--- src/rtl/pico_pkg.sv ---
`default_nettype none
// ============================================================================
// Module   : pico_pkg
// Purpose  : Shared types and default constants for the pico fetch front end.
// Revision : 1.0 - initial release
// ============================================================================
package pico_pkg;

    localparam int c_psize_default    = 6;
    localparam int c_prog_len_default = 64;

    typedef enum logic [1:0] {
        RUN          = 2'd0,
        ARM          = 2'd1,
        WAIT_PRESS   = 2'd2,
        WAIT_RELEASE = 2'd3
    } pc_state_t;

    function automatic logic is_stall_state(input pc_state_t s);
        return (s != RUN);
    endfunction

endpackage
`default_nettype wire

--- src/rtl/btn_debounce.sv ---
`default_nettype none
// ============================================================================
// Module   : btn_debounce
// Purpose  : Two-flop synchroniser followed by a consecutive-sample debouncer.
// Revision : 1.0 - initial release
// ============================================================================
module btn_debounce #(
    parameter int DEBOUNCE_CYCLES = 16
) (
    input  logic clk,
    input  logic reset,
    input  logic raw,
    output logic level
);

    localparam int              c_cnt_w    = $clog2(DEBOUNCE_CYCLES + 1);
    localparam logic [c_cnt_w-1:0] c_cnt_last = c_cnt_w'(DEBOUNCE_CYCLES - 1);
    localparam logic [c_cnt_w-1:0] c_cnt_one  = c_cnt_w'(1);

    logic               r_sync1;
    logic               r_sync2;
    logic               r_level;
    logic [c_cnt_w-1:0] r_cnt;

    // Level flips only after DEBOUNCE_CYCLES consecutive samples disagree with it.
    always_ff @(posedge clk) begin
        if (reset) begin
            r_sync1 <= 1'b0;
            r_sync2 <= 1'b0;
            r_level <= 1'b0;
            r_cnt   <= '0;
        end else begin
            r_sync1 <= raw;
            r_sync2 <= r_sync1;
            if (r_sync2 == r_level) begin
                r_cnt <= '0;
            end else if (r_cnt == c_cnt_last) begin
                r_level <= ~r_level;
                r_cnt   <= '0;
            end else begin
                r_cnt <= r_cnt + c_cnt_one;
            end
        end
    end

    assign level = r_level;

endmodule
`default_nettype wire

--- src/rtl/pc_sequencer.sv ---
`default_nettype none
// ============================================================================
// Module   : pc_sequencer
// Purpose  : Program counter with go-button stall handshake for LOAD opcodes.
//            Optional PC_SINGLE_STEP_EN adds a step_mode input.
// Revision : 1.0 - initial release
// ============================================================================
module pc_sequencer
    import pico_pkg::*;
#(
    parameter int PSize           = c_psize_default,
    parameter int PROG_LEN        = c_prog_len_default,
    parameter int DEBOUNCE_CYCLES = 16
) (
    input  logic             clk,
    input  logic             reset,
    input  logic             PCincr,
    input  logic             go_btn,
`ifdef PC_SINGLE_STEP_EN
    input  logic             step_mode,
`endif
    output logic [PSize-1:0] PCout,
    output logic             stalled,
    output logic             load_done
);

    localparam logic [PSize-1:0] c_pc_last = PSize'(PROG_LEN - 1);
    localparam logic [PSize-1:0] c_pc_one  = PSize'(1);

    pc_state_t        r_state;
    pc_state_t        w_state_nxt;
    logic [PSize-1:0] r_pc;
    logic [PSize-1:0] w_pc_nxt;
    logic [PSize-1:0] w_pc_inc;
    logic             r_stalled;
    logic             r_load_done;
    logic             w_load_done_nxt;
    logic             w_level;
    logic             w_advance_req;

    btn_debounce #(
        .DEBOUNCE_CYCLES (DEBOUNCE_CYCLES)
    ) u_btn_debounce (
        .clk   (clk),
        .reset (reset),
        .raw   (go_btn),
        .level (w_level)
    );

`ifdef PC_SINGLE_STEP_EN
    assign w_advance_req = PCincr & ~step_mode;
`else
    assign w_advance_req = PCincr;
`endif

    assign w_pc_inc = (r_pc == c_pc_last) ? '0 : r_pc + c_pc_one;

    // ARM insists on a released button first, so a press held across the
    // start of a stall can never satisfy it.
    always_comb begin
        w_state_nxt     = r_state;
        w_pc_nxt        = r_pc;
        w_load_done_nxt = 1'b0;
        case (r_state)
            RUN: begin
                if (w_advance_req) begin
                    w_pc_nxt = w_pc_inc;
                end else begin
                    w_state_nxt = ARM;
                end
            end
            ARM: begin
                if (!w_level) begin
                    w_state_nxt = WAIT_PRESS;
                end
            end
            WAIT_PRESS: begin
                if (w_level) begin
                    w_state_nxt = WAIT_RELEASE;
                end
            end
            WAIT_RELEASE: begin
                if (!w_level) begin
                    w_pc_nxt        = w_pc_inc;
                    w_load_done_nxt = 1'b1;
                    w_state_nxt     = RUN;
                end
            end
            default: begin
                w_state_nxt = RUN;
            end
        endcase
    end

    always_ff @(posedge clk) begin
        if (reset) begin
            r_state     <= RUN;
            r_pc        <= '0;
            r_stalled   <= 1'b0;
            r_load_done <= 1'b0;
        end else begin
            r_state     <= w_state_nxt;
            r_pc        <= w_pc_nxt;
            r_stalled   <= is_stall_state(w_state_nxt);
            r_load_done <= w_load_done_nxt;
        end
    end

    assign PCout     = r_pc;
    assign stalled   = r_stalled;
    assign load_done = r_load_done;

endmodule
`default_nettype wire

--- config.mk ---
export PLATFORM = asap7
export DESIGN_NAME = pc_sequencer
export DESIGN_NICKNAME = d
export VERILOG_FILES = /design/src/rtl/pico_pkg.sv /design/src/rtl/btn_debounce.sv /design/src/rtl/pc_sequencer.sv
export SDC_FILE = /design/constraint.sdc
export NUM_CORES = 1
export LEC_CHECK = 0
export BUFFER_PORTS_ARGS = -buffer_cell BUFx2_ASAP7_75t_R
export CAP_MARGIN = 30
export CORE_MARGIN = 0.75
export CORE_UTILIZATION = 32
export CORNER = BC
export DETAILED_ROUTE_END_ITERATION = 8
export GPL_ROUTABILITY_DRIVEN = 0
export HOLD_SLACK_MARGIN = 5.0
export PLACE_DENSITY = 0.55
export RECOVER_POWER = 25
export SYNTH_ARGS = -nofsm -noshare
export SYNTH_HDL_FRONTEND = slang
export SYNTH_SLANG_ARGS = --single-unit
--- constraint.sdc ---
# times in ps, capacitances in fF
create_clock -name clk -period 162 [get_ports clk]
set_input_delay 24.3 -clock clk [delete_from_list [all_inputs] [get_ports clk]]
set_output_delay 24.3 -clock clk [all_outputs]
set_load 0.5 [all_outputs]
* Word-level counts from Yosys, hierarchy flattened
Index checks and enable logic that the tools add are counted.
** Storage, ports and cells
- Flip-flop bits (word level) :: 18
- Latch bits :: 0
- RAM bits :: 0
- Memory bits (read-only) :: 0
- Bits of input ports :: 4
- Output and inout port bits :: 8
- Logic and storage cells :: 38
- Memories kept :: 0
** Cells by class
- Add/sub/neg operators :: 2
- $mul :: 0
- Divide/modulo/power cells :: 0
- $lt $le $gt $ge :: 0
- Equality and inequality tests :: 8
- Shift-type cells :: 0
- Muxes and demuxes :: 10
- Bitwise gates (word level) :: 3
- Reduce and logical (&&, ||, !) cells :: 7
** Operator list (count)
- two-way mux 6 bit :: 3
- one-hot mux 6 bit (2 select lines) :: 1
- two-way mux 2 bit :: 4
- one-hot mux 2 bit (4 select lines) :: 1
- adder 6 x 1 -> 6 bit, second input constant :: 1
- == test 6 bit, second input constant :: 1
- adder 5 x 1 -> 5 bit, second input constant :: 1
- == test 5 x 4 -> 1 bit, second input constant :: 1
- == test 2 bit, second input constant :: 2
- inequality test 2 bit, second input constant :: 2
- nonzero test 2 bit :: 2
- NOT 1 bit :: 3
- AND reduction 3 bit :: 1
- OR reduction 3 bit :: 1
- == test 2 x 1 -> 1 bit, second input constant :: 1
- logical NOT 2 bit :: 1
- AND reduction 2 bit :: 1
- OR reduction 2 bit :: 1
- == test 1 bit :: 1
- two-way mux 1 bit :: 1

* Depth between registers and ports, before layout
Gate-level depths: netlist of the first run.
- Depth in word-level cells :: 4
- Depth in mapped cells :: 5
- Depth with buffers taken out :: 4

* Hierarchy
Synthesis of the first run repeated with hierarchy kept, for this count alone.
** Unflattened totals
- Cells, all modules :: 78
- Area total of the unflattened synthesis :: 10.818 um^2
** Modules (own cells, without submodules)
- pc_sequencer :: instances 1, cells each 50, area each 6.605 um^2, sequential area each 2.916 um^2
- btn_debounce :: instances 1, cells each 28, area each 4.214 um^2, sequential area each 2.333 um^2

* Worst setup path before layout of the first run
OpenSTA, ideal clock, no wires.
- Kind :: register to register
- Start :: register r_state[0]
- End :: register r_pc[0], in the netlist PCout[0]
- Library setup time :: 15.0 ps
- Arrival :: 132.8 ps
- Required time :: 147.0 ps
- Path slack :: 14.1 ps
- Stages on the path, launching flop included :: 5
- Buffers on the path :: 0
- Period minus slack after synthesis :: 147.9 ps
- Path through :: DFFHQNx1 NAND3x1 OA31x2 XNOR2x2 AND2x2
** Between the ends
- Cells in the longest elaborated chain, start to end :: 3
- Elaborated cells on any way between the ends :: 7
- Those cells by class :: eq/ne (3); mux (1); reduce/logical (3)
** Ends and longest elaborated chain
- start, declared :: line pc_sequencer.sv:30 : pc_state_t r_state;
- start signal, assigned :: line pc_sequencer.sv:102 : r_state <= w_state_nxt;
- == test 2 bit or logical NOT 2 bit (tied branches) :: line pc_sequencer.sv:64 : case (r_state)
- inequality test 2 bit (no source line) or nonzero test 2 bit (tied branches)
- AND reduction 3 bit (no source line)
- end signal, assigned :: line pc_sequencer.sv:103 : r_pc <= w_pc_nxt;
- end, declared :: line pc_sequencer.sv:32 : logic [PSize-1:0] r_pc;
Several ways; a longest one is shown, not always the timed one.
A chain may end at the register's enable or synchronous reset.

* Worst setup path in the final report of the first run
Same ends and word-level chain as after synthesis.

==> impl_metrics.env, run 1 <==
export IMPL_crit_fanout=7
export IMPL_rows=21
export IMPL_routedWlPerCell_um=1.08
export IMPL_placedCellCount=136
export IMPL_relSlewSlack=0.836
export IMPL_grt_start_max_net_pins=12
export IMPL_setup_slack_ps=14.3
export IMPL_ys_seq_area_frac=0.471
export IMPL_synth_top_cell_area_share=0.471
export IMPL_fin_crit_ps=148
export IMPL_fin_crit_sh=0.912
export IMPL_power_mw=0.373
export IMPL_ir_drop_mv=9.11
export IMPL_stdcell_count=141
export IMPL_cts_root_buf="BUFx2"
export IMPL_routed_wirelength_um=152
export IMPL_syn_cell_area_sq_um=11.2
export IMPL_synthesis_nets=85
export IMPL_antenna_cells=0
export IMPL_grt_pass1_vias=701
export IMPL_critical_path_startpoint_type="register"
export IMPL_worst_pin_slew_ps=52.4
export IMPL_detail_route_antenna_nets=0
export IMPL_powerDensity_nw_per_um2=27300
export IMPL_finalSetupViolations=0
export IMPL_fp_dieArea_sq_um=54.8
export IMPL_grt_usage=0.0396
export IMPL_synthTopCellsByArea="DFFHQNx1, AND3x1, INVx1"
export IMPL_max_cap_violations=0
export IMPL_syn2layout_area_growth_pct=22.5
export IMPL_drt_pass1_iterations=3
export IMPL_die_y_um=7.40
export IMPL_core_area_sq_um=33.4
export IMPL_finalHoldViolCount=0
export IMPL_postCtsSetupRepairBufs=0
export IMPL_p_leak_nw=8.01
export IMPL_grt_pass1_wl_um=263
export IMPL_cts_sinks=18
export IMPL_final_core_util=0.409
export IMPL_rsz0062_at_grt="false"
export IMPL_drc=0
export IMPL_clkTransAtPathRegs_ps=22
export IMPL_synth_top_area_cell="DFFHQNx1"
export IMPL_worstPathRequired_ps=190
export IMPL_finalClockSkew_ps=2.15
export IMPL_io_buffers=11
export IMPL_synth_cells=81
export IMPL_synth_distinct_cells=23
export IMPL_start_util=0.334
export IMPL_cts_made_buffers=3
export IMPL_end_kind="register"
export IMPL_hp_class="input pin to register"
export IMPL_cts_tree="built"
export IMPL_grt_ovfl_total=0
export IMPL_cts_max_level=1
export IMPL_yosys_warnings=1
export IMPL_clk_path_buf_depth=2
export IMPL_max_freq_mhz=6770
export IMPL_drtIter0Drc=5
export IMPL_die_w_um=7.40
export IMPL_vias=676
export IMPL_crit_type="register to register"
export IMPL_ys_ff_latch=18
export IMPL_reg2reg_setup_slack_ps=14
export IMPL_final_nets=105
export IMPL_drv_slew=0
export IMPL_final_setup_tns_ps=0
export IMPL_layout_drive_gt1_share=0.374
export IMPL_dp_hpwl_um=117
export IMPL_status="finished, final reports clean"
export IMPL_clock_latency_ps=33
export IMPL_via_per_inst=4.79
export IMPL_ios=12
export IMPL_arrival_ps=176
export IMPL_dp_slack_ps=9.83
export IMPL_avgSynthCellArea_sq_um=0.138
-- state kept, by name (all words and copies together) (netlist names) --
signal                  cells
PCout                       6
u_btn_debounce.r_cnt        5
r_state                     2
load_done                   1
stalled                     1
u_btn_debounce.level        1
u_btn_debounce.r_sync1      1
u_btn_debounce.r_sync2      1
-- layout by cell type, fill, tap and decap left out, types with 2 or more instances in the layout --
cell type | synthesis | routed
OA211x2 | 2 | 2
DFFHQNx1 | 18 | 18
BUFx3 | 0 | 3
XNOR2x2 | 2 | 2
AND3x2 | 2 | 2
OR3x1 | 4 | 4
XOR2x2 | 2 | 2
NOR2x1 | 4 | 4
OR4x1 | 2 | 2
AND3x1 | 7 | 7
BUFx2 | 2 | 18
NAND2x1 | 3 | 3
AO21x1 | 4 | 4
AND2x2 | 4 | 4
OAI21x1 | 3 | 3
INVx1 | 14 | 14
-- synth_stat cells --
| cell | number |
|---|---|
| AO31x2 | 1 |
| INVx1 | 14 |
| OR4x1 | 2 |
| DFFHQNx1 | 18 |
| AND3x1 | 7 |
| OR2x2 | 1 |
| BUFx2 | 2 |
| OR3x1 | 4 |
| OA211x2 | 2 |
| OA21x2 | 1 |
| BUFx6f | 1 |
| OAI21x1 | 3 |
| NAND3x1 | 1 |
| NAND2x1 | 3 |
| AOI211x1 | 1 |
| XOR2x2 | 2 |
| AND3x2 | 2 |
| AND2x2 | 4 |
| AO21x1 | 4 |
| AOI21x1 | 1 |
| NOR2x1 | 4 |
| OA31x2 | 1 |
| XNOR2x2 | 2 |
-- per-stage QoR --
| stage | area [sq um] | hold WS [ps] |
|---|---|---|
| after floorplan | 11.2 | 26.5 |
| after CTS | 13.7 | 10.6 |
| after detailed placement | 13.3 | 33.6 |
| after global placement | 13.3 | 33.2 |
| after global routing | 13.7 | 10.9 |
| final | 13.7 | 10.8 |
-- metal layers --
layer	global-route usage	share of wire	routed length, um
M4	0.0113	0.059	9
M5	0.0278	0.039	6
M2	0.0828	0.43	66
M6	0	0	0
M3	0.0742	0.45	68
M7	0	0	0
-- power breakdown --
group | internal, mW | switching, mW
Combinational | 0.0543 | 0.0432
Sequential | 0.188 | 0.0119
Clock | 0.0254 | 0.0501
Total | 0.268 | 0.105
-- final cells by class --
class / count / area (sq um)
repair buffers: 18 / 1.36
clock buffers: 3 / 0.219
inverters: 14 / 0.612
fillers: 168 / 19.7
well taps: 42 / 1.22
multi-input cells: 46 / 5.00
flip-flops and latches: 18 / 5.25
-- cells by family after synthesis --
group | synth area share
simple gates | 0.231
flops | 0.471
compound gates | 0.159
buf+inv | 0.0810
xor+xnor | 0.0575
-- critical path, cell delays in order, from the launching register on --
cell	delay [ps]
DFFHQNx1	52
NAND3x1	22
OA31x2	32
XNOR2x2	24
AND2x2	14
-- path summary, 6_finish.rpt --
path | end | cells after the start | start
setup / recovery | PCout[0]$_SDFFE_PP0P_ | 4 | r_state[0]$_SDFF_PP0_
hold / removal | r_state[0]$_SDFF_PP0_ | 3 | PCincr
setup reg to reg | PCout[0]$_SDFFE_PP0P_ | 4 | r_state[0]$_SDFF_PP0_
hold reg to reg | u_btn_debounce.r_sync2$_SDFF_PP0_ | 1 | u_btn_debounce.r_sync1$_SDFF_PP0_
-- timing repair --
item | 4_1_cts | 5_1_grt
resized for setup | 0 | 0
hold endpoints to repair | 5 | 0
hold buffers | 2 | 0
Note: power is estimated with default switching activity, not from simulation.
==> run 2: changes to the inputs <==
CORE_MARGIN = 1.5   (was 0.75)
REMOVE_ABC_BUFFERS = 1   (was not set)
==> impl_metrics.env, run 2 (synthesis results as in run 1) <==
export IMPL_status="finished, final reports clean"
export IMPL_placed_area_sq_um=13.3
export IMPL_routedWlPerCell_um=1.16
export IMPL_reg2reg_setup_slack_ps=12
export IMPL_p_sw_mw=0.105
export IMPL_dp_hpwl_um=130
export IMPL_switching_share=0.282
export IMPL_routed_wirelength_um=163
export IMPL_slowest_delay_ps=52
export IMPL_finalSetupViolations=0
export IMPL_wl_m3_um=72
export IMPL_max_cap_violations=0
export IMPL_critPathBufInv=0
export IMPL_cts_max_level=1
export IMPL_wl_m4_um=10
export IMPL_grt_start_max_net_pins=12
export IMPL_worst_pin_slew_ps=50.4
export IMPL_crit_fanout=7
export IMPL_final_setup_tns_ps=0
export IMPL_die_w_um=8.90
export IMPL_powerDensity_nw_per_um2=27300
export IMPL_ios=12
export IMPL_final_core_util=0.409
export IMPL_fin_crit_ps=150
export IMPL_vias=700
export IMPL_max_freq_mhz=6680
export IMPL_p_leak_nw=8.01
export IMPL_final_nets=105
export IMPL_start_util=0.334
export IMPL_path_cells="NAND3x1 -> OA31x2 -> XNOR2x2 -> AND2x2"
export IMPL_arrival_ps=177
export IMPL_slowest_stage="DFFHQNx1"
export IMPL_via_per_inst=4.96
export IMPL_hp_class="input pin to register"
export IMPL_worstPathRequired_ps=189
export IMPL_p_int_mw=0.268
export IMPL_largest_register_ffs=6
export IMPL_fillCellCount=171
export IMPL_cp_top_family="flip-flops"
export IMPL_drt_pass1_iterations=2
export IMPL_clkTransAtPathRegs_ps=21
export IMPL_fp_dieArea_sq_um=79.3
export IMPL_grt_ovfl_total=0
export IMPL_fin_crit_sh=0.924
export IMPL_rows=21
export IMPL_drv_slew=0
export IMPL_grt_pass1_wl_um=281
export IMPL_cts_tree="built"
export IMPL_finalHoldViolCount=0
export IMPL_power_frac_clock=0.202
export IMPL_ir_drop_mv=8.85
export IMPL_detail_route_antenna_nets=0
export IMPL_io_buffers=11
export IMPL_cts_made_buffers=3
export IMPL_core_area_sq_um=33.4
export IMPL_antenna_cells=0
export IMPL_finalClockSkew_ps=1.91
export IMPL_clk_path_buf_depth=2
export IMPL_crit_type="register to register"
export IMPL_cts_sinks=18
export IMPL_layout_common_cells="DFFHQNx1, BUFx2, INVx1"
export IMPL_whs_ps=11.3
export IMPL_cts_root_buf="BUFx2"
export IMPL_syn2layout_area_growth_pct=22.5
export IMPL_relSlewSlack=0.843
export IMPL_power_frac_comb=0.262
export IMPL_rsz0062_at_grt="false"
export IMPL_critical_path_startpoint_type="register"
export IMPL_drtIter0Drc=20
export IMPL_grt_usage=0.0284
export IMPL_seq_power_share=0.537
export IMPL_die_y_um=8.90
export IMPL_m2Wirelength_um=73
export IMPL_final_cell_area_sq_um=13.7
export IMPL_grt_pass1_vias=659
export IMPL_drc=0
export IMPL_clock_latency_ps=32
export IMPL_end_kind="register"
export IMPL_layout_drive_gt1_share=0.374
-- run 2: cell counts in the layout (fill, tap and decap cells not counted) --
No cell type changed its count.
-- run 2: path summary, 6_finish.rpt --
kind | startpoint | to | depth (start not counted)
setup / recovery | r_state[0]$_SDFF_PP0_ | PCout[0]$_SDFFE_PP0P_ | 4
hold / removal | PCincr | r_state[0]$_SDFF_PP0_ | 3
setup reg to reg | r_state[0]$_SDFF_PP0_ | PCout[0]$_SDFFE_PP0P_ | 4
hold reg to reg | u_btn_debounce.r_sync1$_SDFF_PP0_ | u_btn_debounce.r_sync2$_SDFF_PP0_ | 1
-- run 2: worst min-delay path, delay by kind of cell --
kind | cells | cell delay, ps
and+or+nand+nor | 2 | 21
buffers and inverters | 1 | 12
-- run 2: power by group through the flow --
stage	clock network, mW	registers [mW]	logic (mW)
2_1_floorplan	0	0.211	0.0673
3_3_place_gp	0	0.207	0.0975
3_5_place_dp	0	0.207	0.0981
4_1_cts	0.0777	0.200	0.0995
5_1_grt	0.0829	0.201	0.102
6_report	0.0752	0.200	0.0975
-- run 2: per-stage QoR --
stage,power [mW],setup WS [ps],instances
global route,0.385,10.3,141
finish,0.373,12.3,141
floorplan,0.278,12.8,78
detailed placement,0.305,9.22,136
CTS,0.377,13.3,141
global placement,0.304,11.6,136
-- run 2: cell type report --
type                    count  area (sq um)  share of cell area
flip-flops and latches     18          5.25               0.384
repair buffers             18          1.36              0.0993
multi-input cells          46          5.00               0.366
clock buffers               3         0.219              0.0160
well taps                  42          1.22              0.0896
inverters                  14         0.612              0.0448
-- run 2: what timing repair did --
item                                    4_1_cts  5_1_grt
setup buffers                                 0        0
endpoints found under the hold margin         5        0
resized for setup                             0        0
endpoints found under the setup margin        0        0
hold buffers                                  2        0
-- run 2: metal layers --
layer / up-vias / part of all wire / GRT usage
M4: 8 / 0.061 / 0.0110
M6: 0 / 0 / 0
M2: 366 / 0.45 / 0.0640
M3: 27 / 0.44 / 0.0480
M7: - / 0 / 0
M5: 0 / 0.037 / 0.0172
M1: 299 / - / -
==> run 3: changes to the inputs <==
clock period = 170 ps   (was 162 ps; I/O delays follow)
==> impl_metrics.env, run 3 (synthesis results as in run 1) <==
export IMPL_status="finished, final reports clean"
export IMPL_max_cap_violations=0
export IMPL_vias=677
export IMPL_m2Wirelength_um=72
export IMPL_syn2layout_area_growth_pct=21.3
export IMPL_drc=0
export IMPL_clk_path_buf_depth=2
export IMPL_finalClockSkew_ps=2.57
export IMPL_reg2reg_setup_slack_ps=17
export IMPL_cts_root_buf="BUFx2"
export IMPL_layout_drive_gt1_share=0.361
export IMPL_grt_start_max_net_pins=12
export IMPL_min_from="PCincr"
export IMPL_relSlewSlack=0.831
export IMPL_wl_m4_um=10
export IMPL_cts_tree="built"
export IMPL_rsz0062_at_grt="false"
export IMPL_die_y_um=8.90
export IMPL_finalSetupViolations=0
export IMPL_final_core_util=0.405
export IMPL_clock_latency_ps=33
export IMPL_cts_sinks=18
export IMPL_slowest_stage="DFFHQNx1"
export IMPL_hp_class="input pin to register"
export IMPL_grt_ovfl_total=0
export IMPL_fin_crit_sh=0.900
export IMPL_crit_fanout=7
export IMPL_ctsHoldBuffers=2
export IMPL_routed_wirelength_um=159
export IMPL_wl_m3_um=69
export IMPL_core_area_sq_um=33.4
export IMPL_final_nets=102
export IMPL_largest_register_ffs=6
export IMPL_layout_commonest_cell="DFFHQNx1"
export IMPL_critical_path_startpoint_type="register"
export IMPL_drtIter0Drc=10
export IMPL_max_freq_mhz=6540
export IMPL_cts_max_level=1
export IMPL_cts_resized=0
export IMPL_ios=12
export IMPL_layout_common_cells="DFFHQNx1, BUFx2, INVx1"
export IMPL_path_cells="NAND3x1 -> OA31x2 -> XNOR2x2 -> AND2x2"
export IMPL_io_buffers=11
export IMPL_p_leak_nw=7.78
export IMPL_slowest_delay_ps=53
export IMPL_r2r_start="r_state[0]$_SDFF_PP0_"
export IMPL_worst_pin_slew_ps=54.0
export IMPL_fp_dieArea_sq_um=79.3
export IMPL_die_w_um=8.90
export IMPL_cp_top_family="flip-flops"
export IMPL_setup_slack_ps=17.0
export IMPL_start_util=0.334
export IMPL_dp_hpwl_um=123
export IMPL_placedCellCount=133
export IMPL_critPathBufInv=0
export IMPL_grt_usage=0.0272
export IMPL_drv_slew=0
export IMPL_powerDensity_nw_per_um2=26900
export IMPL_arrival_ps=180
export IMPL_whs_path_depth=3
export IMPL_grt_pass1_vias=654
export IMPL_end_kind="register"
export IMPL_dp_slack_ps=15.8
export IMPL_finalHoldViolCount=0
export IMPL_routedWlPerCell_um=1.14
export IMPL_drt_pass1_iterations=2
export IMPL_clkTransAtPathRegs_ps=22
export IMPL_stdcell_count=139
export IMPL_crit_type="register to register"
export IMPL_rr_endpoint="PCout[0]$_SDFFE_PP0P_"
export IMPL_antenna_cells=0
export IMPL_reg2reg_depth=4
export IMPL_worstPathRequired_ps=197
export IMPL_postCtsSetupRepairBufs=0
export IMPL_cts_made_buffers=3
export IMPL_placed_area_sq_um=13.1
export IMPL_whs_endpoint="r_state[0]$_SDFF_PP0_"
export IMPL_final_setup_tns_ps=0
export IMPL_detail_route_antenna_nets=0
export IMPL_final_cell_area_sq_um=13.5
export IMPL_grt_pass1_wl_um=271
export IMPL_rows=21
export IMPL_ir_drop_mv=9.14
export IMPL_via_per_inst=4.87
export IMPL_fin_crit_ps=153
## run 3: cell count changes in the layout (fill, tap and decap cells not counted), sizes merged
cell  before  now
BUF       21   19
## run 3: final cells by class
class / count / area, sq um
fillers: 183 / 19.8
multi-input cells: 46 / 5.00
clock buffers: 4 / 0.335
repair buffers: 15 / 1.11
well taps: 42 / 1.22
flip-flops and latches: 18 / 5.25
inverters: 14 / 0.612
## run 3: where the power goes
part	switching, mW	internal [mW]	total (mW)
Sequential	0.0160	0.179	0.195
Combinational	0.0348	0.0447	0.0795
Clock	0.0509	0.0381	0.0889
Total	0.102	0.262	0.364
## run 3: metal layers
layer	part of all wire	track usage	vias to the layer above
M1	-	-	294
M2	0.45	0.0580	351
M3	0.43	0.0472	24
M4	0.063	0.0126	8
M5	0.038	0.0167	0
M6	0	0	0
M7	0	0	-
## run 3: worst max-delay path by stage
stage                     startpoint                    end  slack [ps]  cells past startpoint
2_1_floorplan  r_state[1]$_SDFF_PP0_  PCout[0]$_SDFFE_PP0P_          21                      4
3_3_place_gp   r_state[1]$_SDFF_PP0_  PCout[1]$_SDFFE_PP0P_          17                      4
3_5_place_dp   r_state[1]$_SDFF_PP0_  PCout[0]$_SDFFE_PP0P_          16                      4
4_1_cts        r_state[0]$_SDFF_PP0_  PCout[0]$_SDFFE_PP0P_          18                      4
5_1_grt        r_state[0]$_SDFF_PP0_  PCout[0]$_SDFFE_PP0P_          14                      4
6_report       r_state[0]$_SDFF_PP0_  PCout[0]$_SDFFE_PP0P_          17                      4
## run 3: through the flow
stage / hold WS, ps / power (mW)
2_1_floorplan: 20.2 / 0.265
3_3_place_gp: 33.2 / 0.280
3_5_place_dp: 33.2 / 0.281
4_1_cts: 10.3 / 0.367
5_1_grt: 10.9 / 0.376
6_report: 11.2 / 0.364
## run 3: worst reg2reg max path: stages (launching register included)
cell and delay (ps):
DFFHQNx1 53, NAND3x1 23, OA31x2 32, XNOR2x2 25
AND2x2 14
